File: src/rtl/bram_arb_pkg.sv
// Shared types for the two-port BRAM arbiter: lock FSM states and port index.
package bram_arb_pkg;

    typedef enum logic [1:0] {
        ST_ARB   = 2'd0,
        ST_LOCK0 = 2'd1,
        ST_LOCK1 = 2'd2
    } arb_state_t;

    typedef logic port_idx_t;

    localparam port_idx_t PORT0 = 1'b0;
    localparam port_idx_t PORT1 = 1'b1;

endpackage

File: src/rtl/bram_arb_rr.sv
// Two-way round-robin pick: on a conflict the port that did not win last time is granted.
module bram_arb_rr
    import bram_arb_pkg::*;
(
    input  logic       valid_0,
    input  logic       valid_1,
    input  port_idx_t  last_grant,
    output logic [1:0] grant
);

    always_comb begin
        grant = 2'b00;
        if (valid_0 && valid_1) begin
            grant = (last_grant == PORT1) ? 2'b01 : 2'b10;
        end else if (valid_0) begin
            grant = 2'b01;
        end else if (valid_1) begin
            grant = 2'b10;
        end
    end

endmodule

File: src/rtl/bram_arbiter.sv
// Two-port arbiter in front of a single-port synchronous-read BRAM.
// Ownership locking and its timeout are built only when BRAM_ARB_LOCK_EN is defined.
module bram_arbiter
    import bram_arb_pkg::*;
#(
    parameter int DATA_WIDTH   = 4,
    parameter int ADDR_WIDTH   = 14,
    parameter int LOCK_TIMEOUT = 16
) (
    input  logic                  CLK,
    input  logic                  RST_N,

    input  logic                  REQ_VALID_0,
    input  logic                  REQ_WE_0,
    input  logic [ADDR_WIDTH-1:0] REQ_ADDR_0,
    input  logic [DATA_WIDTH-1:0] REQ_WDATA_0,
    input  logic                  REQ_LOCK_0,
    output logic                  REQ_READY_0,
    output logic                  RSP_VALID_0,
    output logic [DATA_WIDTH-1:0] RSP_DATA_0,

    input  logic                  REQ_VALID_1,
    input  logic                  REQ_WE_1,
    input  logic [ADDR_WIDTH-1:0] REQ_ADDR_1,
    input  logic [DATA_WIDTH-1:0] REQ_WDATA_1,
    input  logic                  REQ_LOCK_1,
    output logic                  REQ_READY_1,
    output logic                  RSP_VALID_1,
    output logic [DATA_WIDTH-1:0] RSP_DATA_1,

    output logic                  MEM_WE,
    output logic [ADDR_WIDTH-1:0] MEM_ADDR,
    output logic [DATA_WIDTH-1:0] MEM_DIN,
    input  logic [DATA_WIDTH-1:0] MEM_DOUT,
    output logic                  LOCK_ERR
);

    arb_state_t state;
    port_idx_t  last_grant;
    port_idx_t  gidx;
    logic [1:0] elig;
    logic [1:0] grant;
    logic       xfer;
    logic       gwe;
    logic [1:0] rd_vld_p1;

    // A held lock hides the other port from the round-robin pick.
    always_comb begin
        elig[0] = REQ_VALID_0 && (state != ST_LOCK1);
        elig[1] = REQ_VALID_1 && (state != ST_LOCK0);
    end

    bram_arb_rr u_rr (
        .valid_0    (elig[0]),
        .valid_1    (elig[1]),
        .last_grant (last_grant),
        .grant      (grant)
    );

    assign REQ_READY_0 = grant[0] & RST_N;
    assign REQ_READY_1 = grant[1] & RST_N;
    assign xfer        = REQ_READY_0 | REQ_READY_1;
    assign gidx        = port_idx_t'(grant[1]);
    assign gwe         = (gidx == PORT1) ? REQ_WE_1 : REQ_WE_0;

    // Stage p0: request cycle drives the memory port; idle cycles present port 0.
    assign MEM_WE   = xfer & gwe;
    assign MEM_ADDR = RST_N ? ((gidx == PORT1) ? REQ_ADDR_1  : REQ_ADDR_0)  : '0;
    assign MEM_DIN  = RST_N ? ((gidx == PORT1) ? REQ_WDATA_1 : REQ_WDATA_0) : '0;

    always_ff @(posedge CLK or negedge RST_N) begin
        if (!RST_N) begin
            last_grant <= PORT1;
            rd_vld_p1  <= 2'b00;
        end else begin
            if (xfer) begin
                last_grant <= gidx;
            end
            rd_vld_p1[0] <= xfer & ~gwe & (gidx == PORT0);
            rd_vld_p1[1] <= xfer & ~gwe & (gidx == PORT1);
        end
    end

    // Stage p1: BRAM read data returns and is steered to the port that issued the read.
    assign RSP_VALID_0 = rd_vld_p1[0];
    assign RSP_VALID_1 = rd_vld_p1[1];
    assign RSP_DATA_0  = rd_vld_p1[0] ? MEM_DOUT : '0;
    assign RSP_DATA_1  = rd_vld_p1[1] ? MEM_DOUT : '0;

`ifdef BRAM_ARB_LOCK_EN
    localparam int CNT_W = $clog2(LOCK_TIMEOUT + 1);

    arb_state_t       state_nxt;
    logic [CNT_W-1:0] idle_cnt;
    logic [CNT_W-1:0] idle_cnt_nxt;
    logic             glock;
    logic             timeout;
    logic             lock_err_r;

    assign glock = (gidx == PORT1) ? REQ_LOCK_1 : REQ_LOCK_0;

    always_comb begin
        state_nxt    = state;
        idle_cnt_nxt = idle_cnt;
        timeout      = 1'b0;
        case (state)
            ST_ARB: begin
                idle_cnt_nxt = '0;
                if (xfer && glock) begin
                    state_nxt = (gidx == PORT1) ? ST_LOCK1 : ST_LOCK0;
                end
            end
            ST_LOCK0, ST_LOCK1: begin
                // Only the owner can transfer here, so any xfer is the owner's.
                if (xfer) begin
                    idle_cnt_nxt = '0;
                    if (!glock) begin
                        state_nxt = ST_ARB;
                    end
                end else if (idle_cnt == CNT_W'(LOCK_TIMEOUT - 1)) begin
                    state_nxt    = ST_ARB;
                    idle_cnt_nxt = '0;
                    timeout      = 1'b1;
                end else begin
                    idle_cnt_nxt = idle_cnt + CNT_W'(1);
                end
            end
            default: begin
                state_nxt    = ST_ARB;
                idle_cnt_nxt = '0;
            end
        endcase
    end

    always_ff @(posedge CLK or negedge RST_N) begin
        if (!RST_N) begin
            state      <= ST_ARB;
            idle_cnt   <= '0;
            lock_err_r <= 1'b0;
        end else begin
            state    <= state_nxt;
            idle_cnt <= idle_cnt_nxt;
            if (timeout) begin
                lock_err_r <= 1'b1;
            end
        end
    end

    assign LOCK_ERR = lock_err_r;
`else
    logic lock_unused;

    assign state       = ST_ARB;
    assign LOCK_ERR    = 1'b0;
    assign lock_unused = REQ_LOCK_0 | REQ_LOCK_1;
`endif

endmodule

File: config.mk
export PLATFORM = asap7
export DESIGN_NAME = bram_arbiter
export DESIGN_NICKNAME = d
export VERILOG_FILES = /design/src/rtl/bram_arb_pkg.sv /design/src/rtl/bram_arb_rr.sv /design/src/rtl/bram_arbiter.sv
export SDC_FILE = /design/constraint.sdc
export NUM_CORES = 1
export LEC_CHECK = 0
export BUFFER_PORTS_ARGS = -buffer_cell BUFx2_ASAP7_75t_R
export CAP_MARGIN = 10
export CORE_MARGIN = 1.5
export CORE_UTILIZATION = 40
export CORNER = TC
export CTS_CLUSTER_SIZE = 16
export DETAILED_ROUTE_END_ITERATION = 8
export PLACE_DENSITY = 0.86
export SLEW_MARGIN = 20
export SYNTH_ARGS = -nofsm -noshare
export SYNTH_HDL_FRONTEND = slang
export SYNTH_HIERARCHICAL = 1
export SYNTH_MINIMUM_KEEP_SIZE = 0
export SYNTH_SLANG_ARGS = --single-unit
export TNS_END_PERCENT = 50
File: constraint.sdc
# times in ps, capacitances in fF
create_clock -name CLK -period 405 [get_ports CLK]
set_input_delay 40.5 -clock CLK [delete_from_list [all_inputs] [get_ports CLK]]
set_output_delay 40.5 -clock CLK [all_outputs]
set_load 5 [all_outputs]
After elaboration in Yosys (flattened, before gate mapping):

Cells that the tools add are included.

* bitwise gates (word level): 9
* reductions and logical operators: 1
* mux-type cells: 11

Operator list (count)
* $mux 14: 2
* $mux 4: 4
* $mux 2: 4
* $and 1x1->1: 6
* $not 1->1: 2
* $logic_and 1x1->1: 1
* $mux 1: 1
* $or 1x1->1: 1

* logic and storage cells: 23
* bits of input ports: 48
* flip-flop bits (word level): 3

Depth between registers and ports, before layout:

Gate-level depths: netlist (run 1).

* word-level depth: 7
* gate-level depth with buffers: 7

Modules after synthesis:

Netlist (run 1), hierarchy kept.

By module, submodules not included
* bram_arbiter: area each 9.564 µm², cells each 88, instances 1
* bram_arb_rr: area each 0.277 µm², cells each 3, instances 1

Least setup slack after synthesis (run 1):

OpenSTA, ideal clock, no wires.

* path type: flip-flop to output port
* start: register last_grant
* end: output MEM_ADDR[10]
* data required time: 364.5 ps
* path buffers: 2
* path slack: 170.6 ps
* stages on the path, launching flop included: 8
* data arrival time: 193.9 ps
* path through: DFFASRHQNx1 -> INVx1 -> AOI21x1 -> BUFx6f -> BUFx12f -> AND2x4 -> AO21x1 -> AND2x4

* longest elaborated chain between the ends: 4

Ends and longest elaborated chain
* start, declared: RTL line bram_arbiter.sv:39 `port_idx_t last_grant;`
* start signal, assigned: RTL line bram_arbiter.sv:77 `last_grant <= gidx;`
* $mux 2: RTL line bram_arb_rr.sv:14 `grant = (last_grant == PORT1) ? 2'b01 : 2'b10;`
* $mux 2: RTL line bram_arb_rr.sv:13 `if (valid_0 && valid_1) begin`
* net grant[1]: RTL line bram_arbiter.sv:42 `logic [1:0] grant;`
* $mux 14 (2 in series): RTL line bram_arbiter.sv:68 `assign MEM_ADDR = RST_N ? ((gidx == PORT1) ? REQ_ADDR_1 : REQ_ADDR_0) : '0;`
* end, declared: RTL line bram_arbiter.sv:32 `output logic [ADDR_WIDTH-1:0] MEM_ADDR,`

The timed path passes the listed nets, and every way through them passes these cells.

Worst setup path after layout (run 1):

* start: register last_grant
* end: output MEM_WE

* longest elaborated chain between the ends: 5
* elaborated cells between the ends (all ways): 7
* those cells by class: mux (3); bitwise (4)

Ends and longest elaborated chain
* $mux 2 *: RTL line bram_arb_rr.sv:14
* $mux 2 *: RTL line bram_arb_rr.sv:13
* net grant[1]: RTL line bram_arbiter.sv:42
* $and 1x1->1: RTL line bram_arbiter.sv:61 `assign REQ_READY_1 = grant[1] & RST_N;`
* $or 1x1->1: RTL line bram_arbiter.sv:62 `assign xfer = REQ_READY_0 | REQ_READY_1;`
* $and 1x1->1 *: RTL line bram_arbiter.sv:67 `assign MEM_WE = xfer & gwe;`
* end, declared: RTL line bram_arbiter.sv:31 `output logic MEM_WE,`

The timed path passes the listed nets; every way through them passes the cells marked *.

==> results.toml, run 1 <==
[power]
p_leak_nw = 15.7
p_per_area_mw_per_mm2 = 4630
peakVddDrop_mv = 1.45

[die]
dieWidth_um = 7.96
dieArea_um2 = 63.4
start_util = 0.436
coreArea_um2 = 22.6
core.rowCount = 17
ios = 80
die_h_um = 7.96

[worst_setup_path]
crit_path_end_kind = "primary output"
path_delay_family = "buffers and inverters"
critical_path_required_ps = 365
max_stage_delay_ps = 60
crit_arrival_ps = 280
path_cells = "INVx1, AOI21x1, INVx1, AND4x1, AO21x1, BUFx2"
worst-path-stages = 6
reg2reg_from = "last_grant"
cp_max_fo = 20
crit_start = "last_grant"
slowest_stage = "INVx1"
cp_common_cell = "INVx1"
criticalPathCategory = "reg2out"
start_kind = "flip-flop"
crit_buf_inv = 3
reg2reg_depth = 4

[route]
postRouteAntennaNets = 0
wl_per_cell_um = 1.54
drt_iter0_markers = 14
dr.pass1.iters = 2
totalWireLength_um = 310
drcViolationCount = 0
vias = 1035
drt-vias-per-instance = 5.15

[yosys]
yosysSeqAreaShare = 0.116
yosysTopAreaCellShare = 0.281
synthTopCellsByArea = "AND2x4 (28%), AND2x2 (24%), AO21x1 (18%)"
yosysTopAreaCell = "AND2x4"
syn_area_per_cell_um2 = 0.108
ys_types = 17
synthSimpleGateAreaFrac = 0.550
synth_comb_area_leader = "simple AND/OR/NAND/NOR gates"
ys_warn_count = 33
synth_compound_area_frac = 0.200
synth-adder-area-share = 0
syn_area_um2 = 9.84
synthCells = 91
synth-seq-cells = 3
synth_xor_area_frac = 0

[cts]
cts_tree = "built"
root_buffer = "BUFx2"
cts_buffers = 3
cts-resized-gates = 0
htreeDepth = 1
clk_latency_ps = 34
cts_setup_buffers = 0
hold_buffers = 0
clkTransAtPathRegs_ps = 10
cts_sinks = 3
clockBufferDepth = 2

[run_status]
outcome = "finished clean"

[layout]
seqCellArea_um2 = 1.14
nNetsFinal = 216
final_cell_mix = "BUFx2 (80), AND2x2 (27), AO21x1 (20)"
area_growth_pct = 62.2
antenna_cells = 0
fill_cells = 137
drive_above_1_share = 0.772
final_common_cell = "BUFx2"
multi_input_area_um2 = 7.38

[timing]
max_slew.worst_pin.slew_ps = 128
max_clock_freq_mhz = 3120
finalSetupViolations = 0
slew_headroom = 0.599
layout_min_cycle_time_ps = 321
finalMaxSlewViolations = 0
setup_tns_ps = 0
timing.final.crit_share = 0.792
fin_skew_ps = 1.29
hold_violations = 0
holdWs_ps = 19.7
rsz0062_at_grt = "no"

[grt]
grt_pass1_vias = 1076
grt_max_degree = 25
grt_use_total = 0.0599
grt_pass1_wl_um = 463
grt.overflow.total = 0

[placement]
dp_hpwl_um = 286
gp_congestion = 0.517
port_buffers = 76

[worst_hold_path]
min_path_type = "in2async"

[job]
max-cap-violations = 0
## cell usage after synthesis
cell type    number
INVx1             7
BUFx3             2
BUFx12f           1
TIEHIx1           1
AND2x4           19
NAND2x1           1
AO21x1           20
AOI21x1           1
INVx2             1
AND3x1            1
BUFx2             2
AND4x1            1
OA21x2            1
BUFx6f            2
TIELOx1           1
AND2x2           27
DFFASRHQNx1       3
## power by group
part | total, W | switching (W) | internal [W] | leakage [nW]
Combinational | 0.0000521 | 0.0000256 | 0.0000265 | 14.9
Sequential | 0.00000748 | 0.000000252 | 0.00000723 | 0.477
Clock | 0.0000143 | 0.00000443 | 0.00000983 | 0.273
## worst paths after layout
| check | endpoint | slack [ps] |
|---|---|---|
| max in group asynchronous | last_grant | 333 |
| min in group CLK | rd_vld_p1[0] | 30 |
| worst min-delay path | rd_vld_p1[1] | 20 |
| worst min register to register | last_grant | 78 |
| worst max register to register | rd_vld_p1[0] | 191 |
| worst max-delay path | MEM_WE | 84 |
## registers in the layout, summed over array words and instances, names as in the netlist
name	count
last_grant	1
rd_vld_p1	2
## layout make-up
cell class / instances / share of cell area
Clock buffer: 4 / 0.0183
Sequential cell: 3 / 0.0712
Inverter: 8 / 0.0228
Timing Repair Buffer: 77 / 0.353
Multi-Input combinational cell: 71 / 0.462
Tap cell: 34 / 0.0621
Tie cell: 4 / 0.0110
## stage by stage
stage | area (µm²) | util | worst slack [ps] | power, W | cells
5_1_grt | 16.0 | 0.708 | 67.3 | 0.0000770 | 201
4_1_cts | 16.0 | 0.708 | 79.2 | 0.0000746 | 201
6_report | 16.0 | 0.708 | 84.3 | 0.0000739 | 201
3_5_place_dp | 15.7 | 0.695 | 118 | 0.0000602 | 197
3_3_place_gp | 15.7 | 0.695 | 124 | 0.0000595 | 197
2_1_floorplan | 9.93 | - | 171 | 0.0000476 | 93
## cells by family after synthesis
logic type | Yosys count
simple gates | 49
other cells | 2
compound gates | 22
flops | 3
buf+inv | 15
## per-layer routing
metal	wire (µm)	vias up	GRT usage
M5	48	0	0.0482
M3	105	92	0.100
M2	96	476	0.100
M7	0	-	0
M1	-	428	-
M6	0	0	0
M4	60	39	0.0521
Power figures use the tool's default switching activity.
==> run 2: changes to the inputs <==
--- a/config.mk
+++ b/config.mk
@@ -8,11 +8,11 @@
 export BUFFER_PORTS_ARGS = -buffer_cell BUFx2_ASAP7_75t_R
 export CAP_MARGIN = 10
 export CORE_MARGIN = 1.5
-export CORE_UTILIZATION = 40
+export CORE_UTILIZATION = 34
 export CORNER = TC
 export CTS_CLUSTER_SIZE = 16
 export DETAILED_ROUTE_END_ITERATION = 8
-export PLACE_DENSITY = 0.86
+export PLACE_DENSITY = 0.78
 export SLEW_MARGIN = 20
 export SYNTH_ARGS = -nofsm -noshare
 export SYNTH_HDL_FRONTEND = slang
==> constraint.sdc (replaced) <==
# times in ps, capacitances in fF
create_clock -name CLK -period 270 [get_ports CLK]
set_input_delay 27 -clock CLK [delete_from_list [all_inputs] [get_ports CLK]]
set_output_delay 27 -clock CLK [all_outputs]
set_load 5 [all_outputs]
==> results.toml, run 2 (synthesis gave the netlist of run 1 again) <==
[job]
max-cap-violations = 0

[cts]
root_buffer = "BUFx2"
clkTransAtPathRegs_ps = 9
cts_buffers = 3
clockBufferDepth = 2
clk_latency_ps = 34
htreeDepth = 1
cts_sinks = 3
cts_tree = "built"

[route]
m4_length_um = 67
totalWireLength_um = 343
drt-vias-per-instance = 4.92
dr.pass1.iters = 2
wl_per_cell_um = 1.60
drcViolationCount = 0
routed.top_layer = "M5"
postRouteAntennaNets = 0
m2_length_um = 111
vias = 1053
drt_iter0_markers = 9
wl_m3_um = 134

[timing]
timing.final.crit_share = 1.01
finalMaxSlewViolations = 0
max_slew.worst_pin.slew_ps = 55.0
setup_tns_ps = -28.6
fin_ws_ps = -3.90
finalSetupViolations = 14
fin_skew_ps = 0.849
rsz0062_at_grt = "yes"
holdWs_ps = 12.0
hold_violations = 0
slew_headroom = 0.828
max_clock_freq_mhz = 3650
layout_min_cycle_time_ps = 274

[worst_setup_path]
critical_path_required_ps = 243
r2r_slack_ps = 86
criticalPathCategory = "reg2out"
path_delay_family = "buffers and inverters"
crit_arrival_ps = 247
slowest_stage = "DFFASRHQNx1"
start_kind = "flip-flop"
path_cells = "INVx2, AOI21x1, BUFx6f, AND2x2, AO21x1, AND2x2, BUFx6f"
crit_buf_inv = 3
max_stage_delay_ps = 58
cp_max_fo = 8
crit_path_end_kind = "primary output"

[grt]
grt_max_degree = 19
grt_use_total = 0.0580
grt_pass1_wl_um = 511
grt.overflow.total = 0
grt_pass1_vias = 1116

[layout]
antenna_cells = 0
final_cell_mix = "BUFx2 (62), AND2x2 (27), AO21x1 (20), BUFx6f (20), AND2x4 (19)"
fin_cells = 214
drive_above_1_share = 0.795
area_growth_pct = 86.5
final_common_cell = "BUFx2"
fill_cells = 159
top_register = "rd_vld_p1"
largest_reg_flops = 2
reg_top3 = "rd_vld_p1: 2 flops, last_grant: 1 flops"
nNetsFinal = 225

[die]
die_h_um = 8.38
dieArea_um2 = 70.2
core.rowCount = 19
coreArea_um2 = 27.4
ios = 80
start_util = 0.359
dieWidth_um = 8.38

[power]
peakVddDrop_mv = 2.76
p_leak_nw = 20.1
p_per_area_mw_per_mm2 = 7050

[placement]
pre_cts_ws_ps = 22.4
port_buffers = 76
place_inst = 204
gp_congestion = 0.505
dp_hpwl_um = 291

[run_status]
violations = "setup timing"
outcome = "finished with violations"

[worst_hold_path]
min_path_type = "in2async"
==> run 2: changes by cell type in the layout (fill, tap and decap cells not counted), sizes merged <==
cell	previous run	this run
BUF	81	90
==> run 2: layer usage <==
| metal | vias to the layer above | track usage |
|---|---|---|
| M5 | 0 | 0.0355 |
| M7 | - | 0 |
| M2 | 486 | 0.104 |
| M6 | 0 | 0 |
| M1 | 446 | - |
| M3 | 89 | 0.103 |
| M4 | 32 | 0.0455 |
==> run 2: power by group <==
| group | internal [W] | switching [W] | leakage, nW | total [W] |
|---|---|---|---|---|
| Sequential | 0.0000109 | 0.000000517 | 0.477 | 0.0000114 |
| Combinational | 0.0000543 | 0.0000423 | 19.4 | 0.0000966 |
| Clock | 0.0000147 | 0.00000670 | 0.273 | 0.0000214 |
==> run 2: final cells by class <==
type,count,area (µm²),share of cell area
repair buffers,86,7.87,0.429
tie cells,4,0.175,0.00953
inverters,8,0.394,0.0214
flip-flops and latches,3,1.14,0.0620
multi-input cells,71,7.38,0.402
well taps,38,1.11,0.0604
clock buffers,4,0.292,0.0159
==> run 2: path summary, 6_finish.rpt <==
kind / from / to / cells after the start
setup reg to reg: last_grant / rd_vld_p1[1] / 5
hold reg to reg: last_grant / last_grant / 3
setup / recovery: last_grant / MEM_DIN[3] / 7
max in group asynchronous: RST_N / last_grant / 2
min in group CLK: REQ_WE_0 / rd_vld_p1[0] / 3
hold / removal: RST_N / rd_vld_p1[1] / 2
==> run 2: per-stage QoR <==
stage                     utilization  total power [W]  instance area [µm²]
after floorplan                     -        0.0000714                 9.93
after global placement          0.590        0.0000921                 16.2
after detailed placement        0.590        0.0000932                 16.2
after CTS                       0.657         0.000127                 18.0
after global routing            0.669         0.000134                 18.4
final                           0.669         0.000129                 18.4
==> run 2: what timing repair did <==
action / in CTS / in global routing
gates cloned: 1 / 1
setup buffers: 1 / 2
gates resized for setup: 55 / 4
setup endpoints to repair: 18 / 19
hold endpoints to repair: 3 / 0
hold buffers: 1 / 0
pin swaps: 7 / 8
==> run 2: worst reg2reg max path: stages (launching register included) <==
cell         delay (ps)
DFFASRHQNx1          56
INVx2                12
AOI21x1              31
BUFx3                28
AND2x4               20
AND2x2               20
==> run 3: changes to the inputs <==
--- a/config.mk
+++ b/config.mk
@@ -5,7 +5,7 @@
 export SDC_FILE = /design/constraint.sdc
 export NUM_CORES = 1
 export LEC_CHECK = 0
-export BUFFER_PORTS_ARGS = -buffer_cell BUFx2_ASAP7_75t_R
+export BUFFER_PORTS_ARGS = -buffer_cell BUFx3_ASAP7_75t_R
 export CAP_MARGIN = 10
 export CORE_MARGIN = 1.5
 export CORE_UTILIZATION = 34
==> results.toml, run 3 (synthesis gave the netlist of run 1 again) <==
[worst_hold_path]
min_path_type = "in2reg"
hold_path_depth = 3
worstHoldStart = "REQ_WE_0"
holdPathEnd = "rd_vld_p1[0]"

[power]
p_per_area_mw_per_mm2 = 6950
peakVddDrop_mv = 2.74
p_leak_nw = 22.0

[route]
vias = 1033
totalWireLength_um = 344
drcViolationCount = 0
drt_iter0_markers = 16
postRouteAntennaNets = 0
dr.pass1.iters = 2
wl_per_cell_um = 1.64
drt-vias-per-instance = 4.92

[die]
dieWidth_um = 8.38
dieArea_um2 = 70.2
coreArea_um2 = 27.4
die_h_um = 8.38
core.rowCount = 19
start_util = 0.359
ios = 80

[cts]
cts_tree = "built"
htreeDepth = 1
clkTransAtPathRegs_ps = 10
clockBufferDepth = 2
cts_buffers = 3
root_buffer = "BUFx2"
cts_sinks = 3
cts_setup_buffers = 0
clk_latency_ps = 33

[layout]
nNetsFinal = 221
final_cell_mix = "BUFx3 (60), AND2x2 (26), AND2x4 (20), AO21x1 (20), BUFx6f (20)"
top_register = "rd_vld_p1"
drive_above_1_share = 0.791
fin_cells = 210
seqCellArea_um2 = 1.14
finish.utilization = 0.689
largest_reg_flops = 2
reg_top3 = "rd_vld_p1: 2 flops, last_grant: 1 flops"
multi_input_area_um2 = 7.44
area_growth_pct = 92.0
fill_cells = 162
antenna_cells = 0
fin_area_um2 = 18.9
final_common_cell = "BUFx3"

[timing]
hold_violations = 0
layout_min_cycle_time_ps = 272
rsz0062_at_grt = "yes"
setup_tns_ps = -3.70
max_clock_freq_mhz = 3680
fin_ws_ps = -2.05
finalSetupViolations = 4
timing.final.crit_share = 1.01
slew_headroom = 0.774
fin_skew_ps = 0.909
max_slew.worst_pin.slew_ps = 72.3
finalMaxSlewViolations = 0

[placement]
port_buffers = 76
post_dp_cell_area_um2 = 17.1
place_inst = 203
dp_hpwl_um = 297
gp_congestion = 0.515

[worst_setup_path]
critical_path_required_ps = 243
start_kind = "flip-flop"
cp_max_fo = 7
criticalPathCategory = "reg2out"
reg2reg_depth = 5
crit_arrival_ps = 245
reg2reg_from = "last_grant"
r2r-end = "rd_vld_p1[1]"
r2r_slack_ps = 82
crit_path_end_kind = "primary output"

[grt]
grt_pass1_vias = 1063
grt_max_degree = 25
grt_pass1_wl_um = 493
grt.overflow.total = 0
grt_use_total = 0.0558

[run_status]
outcome = "finished with violations"
violations = "setup timing"

[job]
max-cap-violations = 0
[run 3: changes by cell type in the layout (fill, tap and decap cells not counted), sizes merged]
| cell | change |
|---|---|
| BUF | -4 |
[run 3: final cells by class]
cell class              count  area share
tie cells                   4     0.00926
flip-flops and latches      3      0.0602
well taps                  38      0.0586
repair buffers             82       0.442
multi-input cells          71       0.394
clock buffers               4      0.0154
inverters                   8      0.0208
[run 3: how the worst max path moves through the flow]
stage,to,startpoint,cells after the start
2_1_floorplan,MEM_ADDR[10],last_grant,7
5_1_grt,MEM_ADDR[0],last_grant,7
3_5_place_dp,MEM_ADDR[5],last_grant,7
6_report,MEM_ADDR[0],last_grant,7
4_1_cts,MEM_ADDR[6],last_grant,7
3_3_place_gp,MEM_ADDR[2],last_grant,7
[run 3: through the flow]
step	hold slack, ps	worst slack [ps]	total power, W
after detailed placement	35.7	22.2	0.0000991
after global routing	15.9	-9.62	0.000135
after global placement	35.5	25.4	0.0000982
after floorplan	0.332	49.1	0.0000714
after CTS	0.374	-1.96	0.000124
final	16.6	-2.05	0.000131
[run 3: power by group]
group          switching [W]  internal (W)  total (W)
sequential       0.000000578     0.0000108  0.0000114
clock             0.00000647     0.0000147  0.0000212
combinational      0.0000418     0.0000568  0.0000987
total              0.0000489     0.0000824   0.000131
[run 3: critical path, stage by stage (launching register included)]
cell         delay (ps)
DFFASRHQNx1          59
INVx2                15
AOI21x1              21
BUFx3                31
AND2x2               22
AO21x1               21
AND2x2               21
BUFx6f               20
[run 3: timing repair]
| item | 4_1_cts | 5_1_grt |
|---|---|---|
| pin swaps | 0 | 6 |
| hold endpoints to repair | 0 | 1 |
| endpoints found under the setup margin | 18 | 18 |
| resized for setup | 17 | 29 |
| hold buffers | 0 | 1 |
| cloned | 0 | 2 |
[run 3: per-layer routing]
| metal | track usage | vias to the layer above | wire length [µm] | share of wire |
|---|---|---|---|---|
| M5 | 0.0355 | 0 | 34 | 0.099 |
| M7 | 0 | - | 0 | 0 |
| M1 | - | 438 | - | - |
| M2 | 0.0959 | 469 | 93 | 0.27 |
| M3 | 0.0954 | 97 | 135 | 0.39 |
| M6 | 0 | 0 | 0 | 0 |
| M4 | 0.0532 | 29 | 79 | 0.23 |
